--- config.mk ---
export PLATFORM = ihp-sg13g2
export DESIGN_NAME = iddr
export DESIGN_NICKNAME = d
export VERILOG_FILES = /design/src/rtl/iddr.sv
export SDC_FILE = /design/constraint.sdc
export NUM_CORES = 1
export LEC_CHECK = 0
export BUFFER_PORTS_ARGS = -buffer_cell sg13g2_buf_2
export CAP_MARGIN = 20
export CORE_AREA = 22 22 85 88
export CTS_CLUSTER_DIAMETER = 200
export DETAILED_ROUTE_END_ITERATION = 6
export DIE_AREA = 0 0 107 110
export PLACE_DENSITY_LB_ADDON = 0.2
export SLEW_MARGIN = 10
export SYNTH_ARGS = -nofsm -noshare
export SYNTH_HDL_FRONTEND = slang
export SYNTH_SLANG_ARGS = --single-unit
--- constraint.sdc ---
create_clock -name C -period 1.05 [get_ports C]
set_input_delay 0.1575 -clock C [delete_from_list [all_inputs] [get_ports C]]
set_output_delay 0.1575 -clock C [all_outputs]
set_load 0.005 [all_outputs]
--- src/rtl/iddr.sv ---
// ---------------------------------------------------------------------------
// iddr -- behavioural input-DDR capture model
//
// Receive-side DDR register for simulation of designs that would otherwise
// instantiate the vendor IDDR primitive. D is sampled on both edges of C and
// the two samples are presented as single-rate outputs Q1 (rising-edge
// sample) and Q2 (falling-edge sample). Zero-delay, cycle-accurate.
//
// Parameters
//   DDR_CLK_EDGE : "OPPOSITE_EDGE" | "SAME_EDGE" | "SAME_EDGE_PIPELINED"
//   INIT_Q1      : reset value of Q1 and every rising-edge capture stage
//   INIT_Q2      : reset value of Q2 and every falling-edge capture stage
//   RST_STRETCH  : rising edges of C for which capture is held in reset
//                  after R_N deasserts (0..8)
//
// Ports
//   C   in  capture clock, both edges used
//   R_N in  asynchronous active-low reset
//   CE  in  clock enable, sampled at each edge where it is used
//   D   in  DDR data input
//   Q1  out rising-edge sample
//   Q2  out falling-edge sample
//
// Alignment
//   OPPOSITE_EDGE       : Q1 updates at posedge, Q2 updates at negedge.
//   SAME_EDGE           : both update at posedge; Q2 carries the sample from
//                         the previous negedge (half-cycle skew in the pair).
//   SAME_EDGE_PIPELINED : both update at posedge; Q1 is delayed one stage so
//                         the pair {Q1,Q2} = {Dr(k-1), Df(k-1)}.
// ---------------------------------------------------------------------------
module iddr #(
    parameter string DDR_CLK_EDGE = "OPPOSITE_EDGE",
    parameter bit    INIT_Q1      = 1'b0,
    parameter bit    INIT_Q2      = 1'b0,
    parameter int    RST_STRETCH  = 3
) (
    input  logic C,
    input  logic R_N,
    input  logic CE,
    input  logic D,
    output logic Q1,
    output logic Q2
);

    localparam bit MODE_OPP  = (DDR_CLK_EDGE == "OPPOSITE_EDGE");
    localparam bit MODE_SAME = (DDR_CLK_EDGE == "SAME_EDGE");
    localparam bit MODE_PIPE = (DDR_CLK_EDGE == "SAME_EDGE_PIPELINED");

    // -----------------------------------------------------------------------
    // Elaboration-time parameter checks
    // -----------------------------------------------------------------------
    generate
        if (!(MODE_OPP || MODE_SAME || MODE_PIPE)) begin : g_bad_mode
            $error("iddr: illegal DDR_CLK_EDGE '%s'", DDR_CLK_EDGE);
        end
        if (RST_STRETCH < 0 || RST_STRETCH > 8) begin : g_bad_stretch
            $error("iddr: RST_STRETCH %0d outside 0..8", RST_STRETCH);
        end
    endgenerate

    // -----------------------------------------------------------------------
    // Reset stretch
    //
    // R_N itself is handled by the asynchronous branch of every flop, so the
    // synchronous hold term only needs the stretch register. It is loaded
    // with all ones while R_N is low and drains one bit per rising edge
    // afterwards, regardless of CE. Capture flops sample it before the edge
    // updates it, so the edge that empties it is still a reset edge.
    // -----------------------------------------------------------------------
    logic rst_hold;

    generate
        if (RST_STRETCH > 0) begin : g_stretch
            logic [RST_STRETCH-1:0] stretch_q;
            logic [RST_STRETCH-1:0] stretch_d;

            always_comb begin
                stretch_d = stretch_q >> 1;
            end

            always_ff @(posedge C or negedge R_N) begin
                if (!R_N) begin
                    stretch_q <= '1;
                end else begin
                    stretch_q <= stretch_d;
                end
            end

            assign rst_hold = |stretch_q;
        end else begin : g_no_stretch
            assign rst_hold = 1'b0;
        end
    endgenerate

    // -----------------------------------------------------------------------
    // Output registers
    // -----------------------------------------------------------------------
    logic q1_q;
    logic q2_q;

    assign Q1 = q1_q;
    assign Q2 = q2_q;

    // -----------------------------------------------------------------------
    // Rising-edge side
    // -----------------------------------------------------------------------
    generate
        if (MODE_PIPE) begin : g_rise_pipe
            // Extra stage so Q1 lines up with the falling sample of the same
            // cycle, which is only available after the following posedge.
            logic q1_p_q;

            always_ff @(posedge C or negedge R_N) begin
                if (!R_N) begin
                    q1_p_q <= INIT_Q1;
                    q1_q   <= INIT_Q1;
                end else if (rst_hold) begin
                    q1_p_q <= INIT_Q1;
                    q1_q   <= INIT_Q1;
                end else if (CE) begin
                    q1_p_q <= D;
                    q1_q   <= q1_p_q;
                end
            end
        end else begin : g_rise_direct
            always_ff @(posedge C or negedge R_N) begin
                if (!R_N) begin
                    q1_q <= INIT_Q1;
                end else if (rst_hold) begin
                    q1_q <= INIT_Q1;
                end else if (CE) begin
                    q1_q <= D;
                end
            end
        end
    endgenerate

    // -----------------------------------------------------------------------
    // Falling-edge side
    // -----------------------------------------------------------------------
    generate
        if (MODE_OPP) begin : g_fall_opp
            // Q2 is a plain negedge register and changes mid-cycle.
            always_ff @(negedge C or negedge R_N) begin
                if (!R_N) begin
                    q2_q <= INIT_Q2;
                end else if (rst_hold) begin
                    q2_q <= INIT_Q2;
                end else if (CE) begin
                    q2_q <= D;
                end
            end
        end else begin : g_fall_same
            // Falling sample is parked in q2_n_q and moved onto Q2 at the
            // next posedge so both outputs change on the rising edge only.
            logic q2_n_q;

            always_ff @(negedge C or negedge R_N) begin
                if (!R_N) begin
                    q2_n_q <= INIT_Q2;
                end else if (rst_hold) begin
                    q2_n_q <= INIT_Q2;
                end else if (CE) begin
                    q2_n_q <= D;
                end
            end

            always_ff @(posedge C or negedge R_N) begin
                if (!R_N) begin
                    q2_q <= INIT_Q2;
                end else if (rst_hold) begin
                    q2_q <= INIT_Q2;
                end else if (CE) begin
                    q2_q <= q2_n_q;
                end
            end
        end
    endgenerate

endmodule

==> results of run 1 <==
[where the power goes]
part	internal (W)	switching (W)
logic	0.00000582	0.00000544
clock network	0.0000618	0.0000513
registers	0.000261	0.00000169
[synthesized netlist by cell type]
| cell | instances | area share [%] |
|---|---|---|
| dfrbpq_1 | 5 | 79 |
| a21oi_1 | 2 | 5.8 |
| nand2b_1 | 2 | 5.8 |
| inv_1 | 1 | 1.8 |
| nand2_1 | 1 | 2.3 |
| nand3_1 | 1 | 2.9 |
| tiehi | 1 | 2.3 |
[flip-flops by register name (all words and copies together) (netlist names)]
name / cells
Q1: 1
Q2: 1
g_stretch.stretch_q: 3
[cells by family (layout without fill, tap and decap cells)]
family	count (synthesis)	in the layout	share of synthesized area (%)
buffers and inverters	1	12	1.754
AO/OA/AOI/OAI	2	2	5.848
other	1	1	2.339
flip-flops	5	5	78.95
AND/OR/NAND/NOR	4	4	11.11
[metal layers]
layer	global-route usage (%)	share of wire, %	up-vias	wire length, um
Metal1	-	-	65	-
Metal2	1.144	30	55	172
Metal3	2.070	70	0	397
Metal4	0	0	0	0
Metal5	0	0	-	0
[metrics by stage]
step | instance area [sq um] | utilization, % | cells
after global routing | 402.8 | 9.969 | 24
after detailed placement | 355.6 | 8.801 | 18
after global placement | 355.6 | 8.801 | 18
after CTS | 395.5 | 9.789 | 23
final | 402.8 | 9.969 | 24
after floorplan | 310.3 | - | 13
[repair_timing]
| item | CTS | global route |
|---|---|---|
| hold buffers | 0 | 0 |
| endpoints found under the setup margin | 1 | 1 |
| pin swaps | 0 | 0 |
| setup buffers | 1 | 1 |
[cell type report]
type                    count  area (sq um)
multi-input cells           6         52.62
tie cells                   1         7.258
flip-flops and latches      5         244.9
clock inverters             2         10.89
fillers                   323          3638
clock buffers               3         27.22
repair buffers              7         59.88
[worst paths after layout]
path | slack, ns | end | startpoint
setup / recovery | -0.06 | Q2 | Q2
hold / removal | 0.21 | Q1 | D
setup reg to reg | 0.09 | Q2 | g_stretch.stretch_q[2]
hold reg to reg | 0.21 | g_stretch.stretch_q[1] | g_stretch.stretch_q[2]
max in group asynchronous | 0.31 | Q2 | R_N
min in group asynchronous | 0.23 | g_stretch.stretch_q[2] | R_N
==> results.yml, run 1 <==
detailed_routing:
  first_iter_violations: 2
  avgViaCountPerCell: 5.000
  remaining_drc_errors: 0
  routed_wl_um: 570
  drtPass1Iterations: 2
  antenna_left: 0
  vias: 120
  wl_per_cell_um: 23.75
placement:
  port_buffers: 5
  pre_cts_ws_ns: 0.01168
  gp_congestion: 0.4684
sta:
  setup_viol: 1
  max_slew_margin_pct: 96.87
  rsz0062_at_grt: "true"
  final-max-slew-violation-count: 0
  finalHoldViolCount: 0
  worst_pin_slew_ns: 0.07851
  whs_ns: 0.2086
  drv_fanout: 0
  fin_skew_ns: 0.03306
  fin_tns_setup_ns: -0.06059
  layout_setup_ws_ns: -0.06059
hold_path:
  whs_path_depth: 3
  hold_path_class: "in2reg"
grt:
  grt_pass1_wl_um: 799
  globalRouteTotalUtil_pct: 0.8357
  grt_max_degree: 6
  antenna_found_initial: 0
  grt_overflow: 0
  first_global_vias: 131
clock_tree:
  path_clk_slew_ns: 0.03
  cts_tree: "done"
  root_buffer: "buf_2"
  clkSinkCount: 5
  htreeDepth: 1
  cts_buffer_depth: 2
  post_cts_resized: 0
  cts_buffers: 3
  insertion_delay_ns: 0.17
logic_synthesis:
  yosysUniqueCellTypes: 7
  avgSynthCellArea_sq_um: 23.87
  synth_nets: 17
  syn_area_sq_um: 310.3
  synth_cells: 13
  seq_area_frac_synth_pct: 78.95
  yosysWarnings: 1
  synth_seq_cells: 5
critical_path:
  cp_cell_sequence: "buf_2"
  critPathTopFamily: "flip-flops"
  cp.required_ns: 0.89
  r2r_cells: 2
  cp_max_fo: 2
  cp-end-kind: "output port"
  critPathKind: "reg2out"
  startpoint_type: "register"
  crit_buf_inv: 1
  crit_slowest_cell: "dfrbpq_1"
  crit_arrival_ns: 0.95
  critical_path_depth: 1
  slowest_delay_ns: 0.18
final_layout:
  fin_nets: 29
  syn_to_final_growth_pct: 29.82
  num_antenna_cells: 0
  final_common_cell: "buf_2"
  drive_gt1_share_pct: 33.33
  final_cell_mix: "buf_2 (8), dfrbpq_1 (5)"
pwr:
  p_total_w: 0.0003871
  p_leak_nw: 225.7
  power_density_nw_per_um2: 961.0
  ir_worst_vdd_uv: 901.1
floorplan:
  dieHeight_um: 110
  start_util_pct: 7.678
  ioPinCount: 6
  die_area_sq_um: 11770
  nWellTaps: 0
  rows: 17
  core_sq_um: 4041
  dieWidth_um: 107
run_status:
  outcome: "finished with violations"
  violations: "setup timing"
run:
  maxCapViolations: 0
Power figures use the tool's default switching activity.
==> run 2, diff against run 1 <==
--- a/config.mk
+++ b/config.mk
@@ -12,7 +12,8 @@
 export DETAILED_ROUTE_END_ITERATION = 6
 export DIE_AREA = 0 0 107 110
 export PLACE_DENSITY_LB_ADDON = 0.2
-export SLEW_MARGIN = 10
+export SKIP_CTS_REPAIR_TIMING = 1
+export SLEW_MARGIN = 20
 export SYNTH_ARGS = -nofsm -noshare
 export SYNTH_HDL_FRONTEND = slang
 export SYNTH_SLANG_ARGS = --single-unit
==> run 2 against run 1 <==
Via count shrank 3.3%. First-iteration DRC count increased by 100%. Power hardly changed. Worst setup slack improved by 0.0018 ns. Combinational power about the same. Register-to-register slack is essentially flat. Wire length is 0.18% higher. Clock skew is essentially flat. Largest cell class unchanged. The flow still finishes with violations (setup timing). Sequential power about the same.
==> results.yml, run 2 (synthesis results as in run 1) <==
sta:
  max_slew_margin_pct: 96.88
  final-max-slew-violation-count: 0
  finalHoldViolCount: 0
  drv_fanout: 0
  fin_tns_setup_ns: -0.05882
  worst_pin_slew_ns: 0.07826
  rsz0062_at_grt: "true"
  setup_viol: 1
  layout_setup_ws_ns: -0.05882
  fin_skew_ns: 0.03310
final_layout:
  final_common_cell: "buf_2"
  fin_nets: 28
  num_antenna_cells: 0
  drive_gt1_share_pct: 39.13
  top_register: "g_stretch.stretch_q"
  syn_to_final_growth_pct: 28.07
  design_area_sq_um: 397.4
  final_cell_mix: "buf_2 (8), dfrbpq_1 (4), nand2b_1 (2), a21oi_1 (2), inv_1 (2)"
  final_cells: 23
  largest_reg_flops: 3
pwr:
  switching_power_w: 0.00005833
  power_frac_clock_pct: 29.3
  combPwrFrac_pct: 2.8
  seqPwrFrac_pct: 67.9
  ir_worst_vdd_uv: 802.7
  p_leak_nw: 226.4
  p_int_w: 0.0003286
  switching_share_pct: 15.07
  power_density_nw_per_um2: 974.3
critical_path:
  crit_buf_inv: 1
  critPathKind: "reg2out"
  crit_slowest_cell: "dfrbpq_2"
  cp_max_fo: 2
  cp_cell_sequence: "buf_2"
  startpoint_type: "register"
  slowest_delay_ns: 0.18
  crit_arrival_ns: 0.95
  critPathTopFamily: "flip-flops"
  cp.required_ns: 0.89
  cp-end-kind: "output port"
clock_tree:
  cts_buffer_depth: 2
  root_buffer: "buf_2"
  cts_buffers: 3
  htreeDepth: 1
  cts_tree: "done"
  clkSinkCount: 5
  insertion_delay_ns: 0.17
  path_clk_slew_ns: 0.03
run:
  maxCapViolations: 0
grt:
  globalRouteTotalUtil_pct: 0.8357
  first_global_vias: 125
  grt_pass1_wl_um: 799
  antenna_found_initial: 0
  grt_max_degree: 6
  grt_overflow: 0
floorplan:
  dieHeight_um: 110
  rows: 17
  core_sq_um: 4041
  dieWidth_um: 107
  ioPinCount: 6
  die_area_sq_um: 11770
  nWellTaps: 0
  start_util_pct: 7.678
placement:
  port_buffers: 5
  pre_cts_ws_ns: 0.01168
  placed_area_sq_um: 355.6
  place_inst: 18
  gp_congestion: 0.4684
detailed_routing:
  first_iter_violations: 4
  wl_per_cell_um: 24.83
  avgViaCountPerCell: 5.043
  routed_wl_um: 571
  remaining_drc_errors: 0
  antenna_left: 0
  drtPass1Iterations: 2
  vias: 116
hold_path:
  hold_path_class: "in2reg"
run_status:
  violations: "setup timing"
  outcome: "finished with violations"
run 2: layout make-up:
cell class | instances | area, sq um
sequential | 5 | 246.8
timing repair buffer | 6 | 52.62
clock inverter | 2 | 10.89
fill | 320 | 3643
clock buffer | 3 | 27.22
tie | 1 | 7.258
multi-input combinational | 6 | 52.62
run 2: power by group through the flow:
stage                     Combinational [W]  Sequential (W)   Clock [W]
final                             0.0000110        0.000263    0.000113
after global routing              0.0000118        0.000263    0.000127
after CTS                         0.0000107        0.000263    0.000117
after detailed placement          0.0000107        0.000265  0.00000710
after global placement            0.0000103        0.000265  0.00000710
after floorplan                  0.00000296        0.000264  0.00000710
run 2: per-stage QoR:
stage | hold WS (ns) | total power [W] | utilization (%)
after global placement | 0.1987 | 0.0002820 | 8.801
after detailed placement | 0.1992 | 0.0002826 | 8.801
after global routing | 0.2029 | 0.0004017 | 9.834
final | 0.2100 | 0.0003871 | 9.834
after floorplan | 0.1931 | 0.0002745 | -
after CTS | 0.2059 | 0.0003902 | 9.609
run 2: final timing paths:
path | from | cells after the start | slack (ns) | endpoint
max in group asynchronous | R_N | 1 | 0.31 | Q2
worst min-delay path | D | 3 | 0.21 | Q1
min in group asynchronous | R_N | 1 | 0.23 | g_stretch.stretch_q[2]
worst min register to register | g_stretch.stretch_q[2] | 0 | 0.21 | g_stretch.stretch_q[1]
worst max register to register | g_stretch.stretch_q[2] | 2 | 0.09 | Q2
worst max-delay path | Q2 | 1 | -0.06 | Q2
run 2: routing by layer:
| layer | wire [um] | up-vias | GRT usage, % |
|---|---|---|---|
| Metal5 | 0 | - | 0 |
| Metal4 | 0 | 0 | 0 |
| Metal3 | 398 | 0 | 2.070 |
| Metal2 | 172 | 53 | 1.144 |
| Metal1 | - | 63 | - |
==> run 3, diff against run 2 <==
--- a/config.mk
+++ b/config.mk
@@ -12,6 +12,7 @@
 export DETAILED_ROUTE_END_ITERATION = 6
 export DIE_AREA = 0 0 107 110
 export PLACE_DENSITY_LB_ADDON = 0.2
+export RECOVER_POWER = 50
 export SKIP_CTS_REPAIR_TIMING = 1
 export SLEW_MARGIN = 20
 export SYNTH_ARGS = -nofsm -noshare
==> run 3 against run 2 <==
The flow still finishes with violations (setup timing). Worst setup slack unchanged. Highest routed layer unchanged. Design area down 0.46%. Clock skew about the same. Largest cell class unchanged.
==> results.yml, run 3 (synthesis results as in run 1) <==
detailed_routing:
  avgViaCountPerCell: 5.043
  wl_metal2_um: 172
  routed_wl_um: 568
  first_iter_violations: 4
  drtPass1Iterations: 2
  antenna_left: 0
  route.metal4.wl_um: 0
  metal3_length_um: 396
  wl_per_cell_um: 24.70
  remaining_drc_errors: 0
  vias: 116
sta:
  whs_ns: 0.2101
  fin_tns_setup_ns: -0.05882
  max_slew_margin_pct: 94.35
  rsz0062_at_grt: "true"
  final-max-slew-violation-count: 0
  fin_skew_ns: 0.03307
  drv_fanout: 0
  layout_setup_ws_ns: -0.05882
  finalHoldViolCount: 0
  worst_pin_slew_ns: 0.1417
  setup_viol: 1
clock_tree:
  clkSinkCount: 5
  htreeDepth: 1
  cts_buffers: 3
  path_clk_slew_ns: 0.04
  root_buffer: "buf_2"
  cts_tree: "done"
  cts_buffer_depth: 2
  insertion_delay_ns: 0.17
grt:
  grtUsagemetal3_pct: 2.070
  metal4_usage_pct: 0
  grt_pass1_wl_um: 799
  metal2_usage_pct: 1.144
  grt_max_degree: 6
  grt_overflow: 0
  gr-max-usage-layer: "Metal3"
  first_global_vias: 125
  antenna_found_initial: 0
  globalRouteTotalUtil_pct: 0.8357
final_layout:
  drive_gt1_share_pct: 34.78
  final_util_pct: 9.789
  final_cells: 23
  final_common_cell: "buf_2"
  syn_to_final_growth_pct: 27.49
  num_antenna_cells: 0
  top_register: "g_stretch.stretch_q"
  design_area_sq_um: 395.5
  final_cell_mix: "buf_2 (7), dfrbpq_1 (4)"
  fin_nets: 28
  largest_reg_flops: 3
hold_path:
  worstHoldStart: "g_stretch.stretch_q[2]"
  hold_path_class: "reg2reg"
  hold_end: "g_stretch.stretch_q[1]"
  whs_path_depth: 0
critical_path:
  crit_buf_inv: 1
  startpoint_type: "register"
  rr_startpoint: "g_stretch.stretch_q[2]"
  crit_arrival_ns: 0.95
  critPathTopFamily: "flip-flops"
  cp.required_ns: 0.89
  r2r_cells: 2
  slowest_delay_ns: 0.18
  critPathKind: "reg2out"
  crit_slowest_cell: "dfrbpq_2"
  cp_max_fo: 2
  cp-end-kind: "output port"
  critical_path_depth: 1
  cp_cell_sequence: "buf_2"
  rr_endpoint: "Q2"
  reg2reg_slack_ns: 0.09
floorplan:
  ioPinCount: 6
  dieHeight_um: 110
  core_sq_um: 4041
  die_area_sq_um: 11770
  start_util_pct: 7.678
  nWellTaps: 0
  dieWidth_um: 107
  rows: 17
placement:
  place_inst: 18
  placed_area_sq_um: 355.6
  port_buffers: 5
  gp_congestion: 0.4684
run_status:
  outcome: "finished with violations"
  violations: "setup timing"
run:
  maxCapViolations: 0
pwr:
  ir_worst_vdd_uv: 802.8
  power_density_nw_per_um2: 977.6
  p_leak_nw: 226.8
run 3: cell types whose count changed in the layout (fill, tap and decap cells not counted):
cell / previous run / this run
buf_1: 1 / 2
buf_2: 8 / 7
run 3: layout make-up:
type / count / area, sq um
timing repair buffer: 6 / 50.80
clock buffer: 3 / 27.22
multi-input combinational: 6 / 52.62
sequential: 5 / 246.8
fill: 319 / 3645
tie: 1 / 7.258
clock inverter: 2 / 10.89
run 3: where the power goes:
part	total, W	internal (W)	switching [W]
sequential	0.000263	0.000261	0.00000168
clock	0.000113	0.0000618	0.0000513
combinational	0.0000106	0.00000523	0.00000539
total	0.000387	0.000328	0.0000583
run 3: metal layers:
layer   share of wire [%]  up-vias
Metal5                  0        -
Metal4                  0        0
Metal3                 70        0
Metal2                 30       53
Metal1                  -       63
run 3: worst max-delay path by stage:
| stage | startpoint | end |
|---|---|---|
| after detailed placement | CE | Q2 |
| after global routing | Q2 | Q2 |
| final | Q2 | Q2 |
| after CTS | Q2 | Q2 |
| after global placement | CE | Q2 |
| after floorplan | g_stretch.stretch_q[2] | Q2 |
run 3: metrics by stage:
step	power [W]	setup WS (ns)
floorplan	0.0002745	0.09153
global placement	0.0002820	0.03215
detailed placement	0.0002826	0.01168
CTS	0.0003902	-0.07981
global route	0.0004012	-0.08314
finish	0.0003867	-0.05882
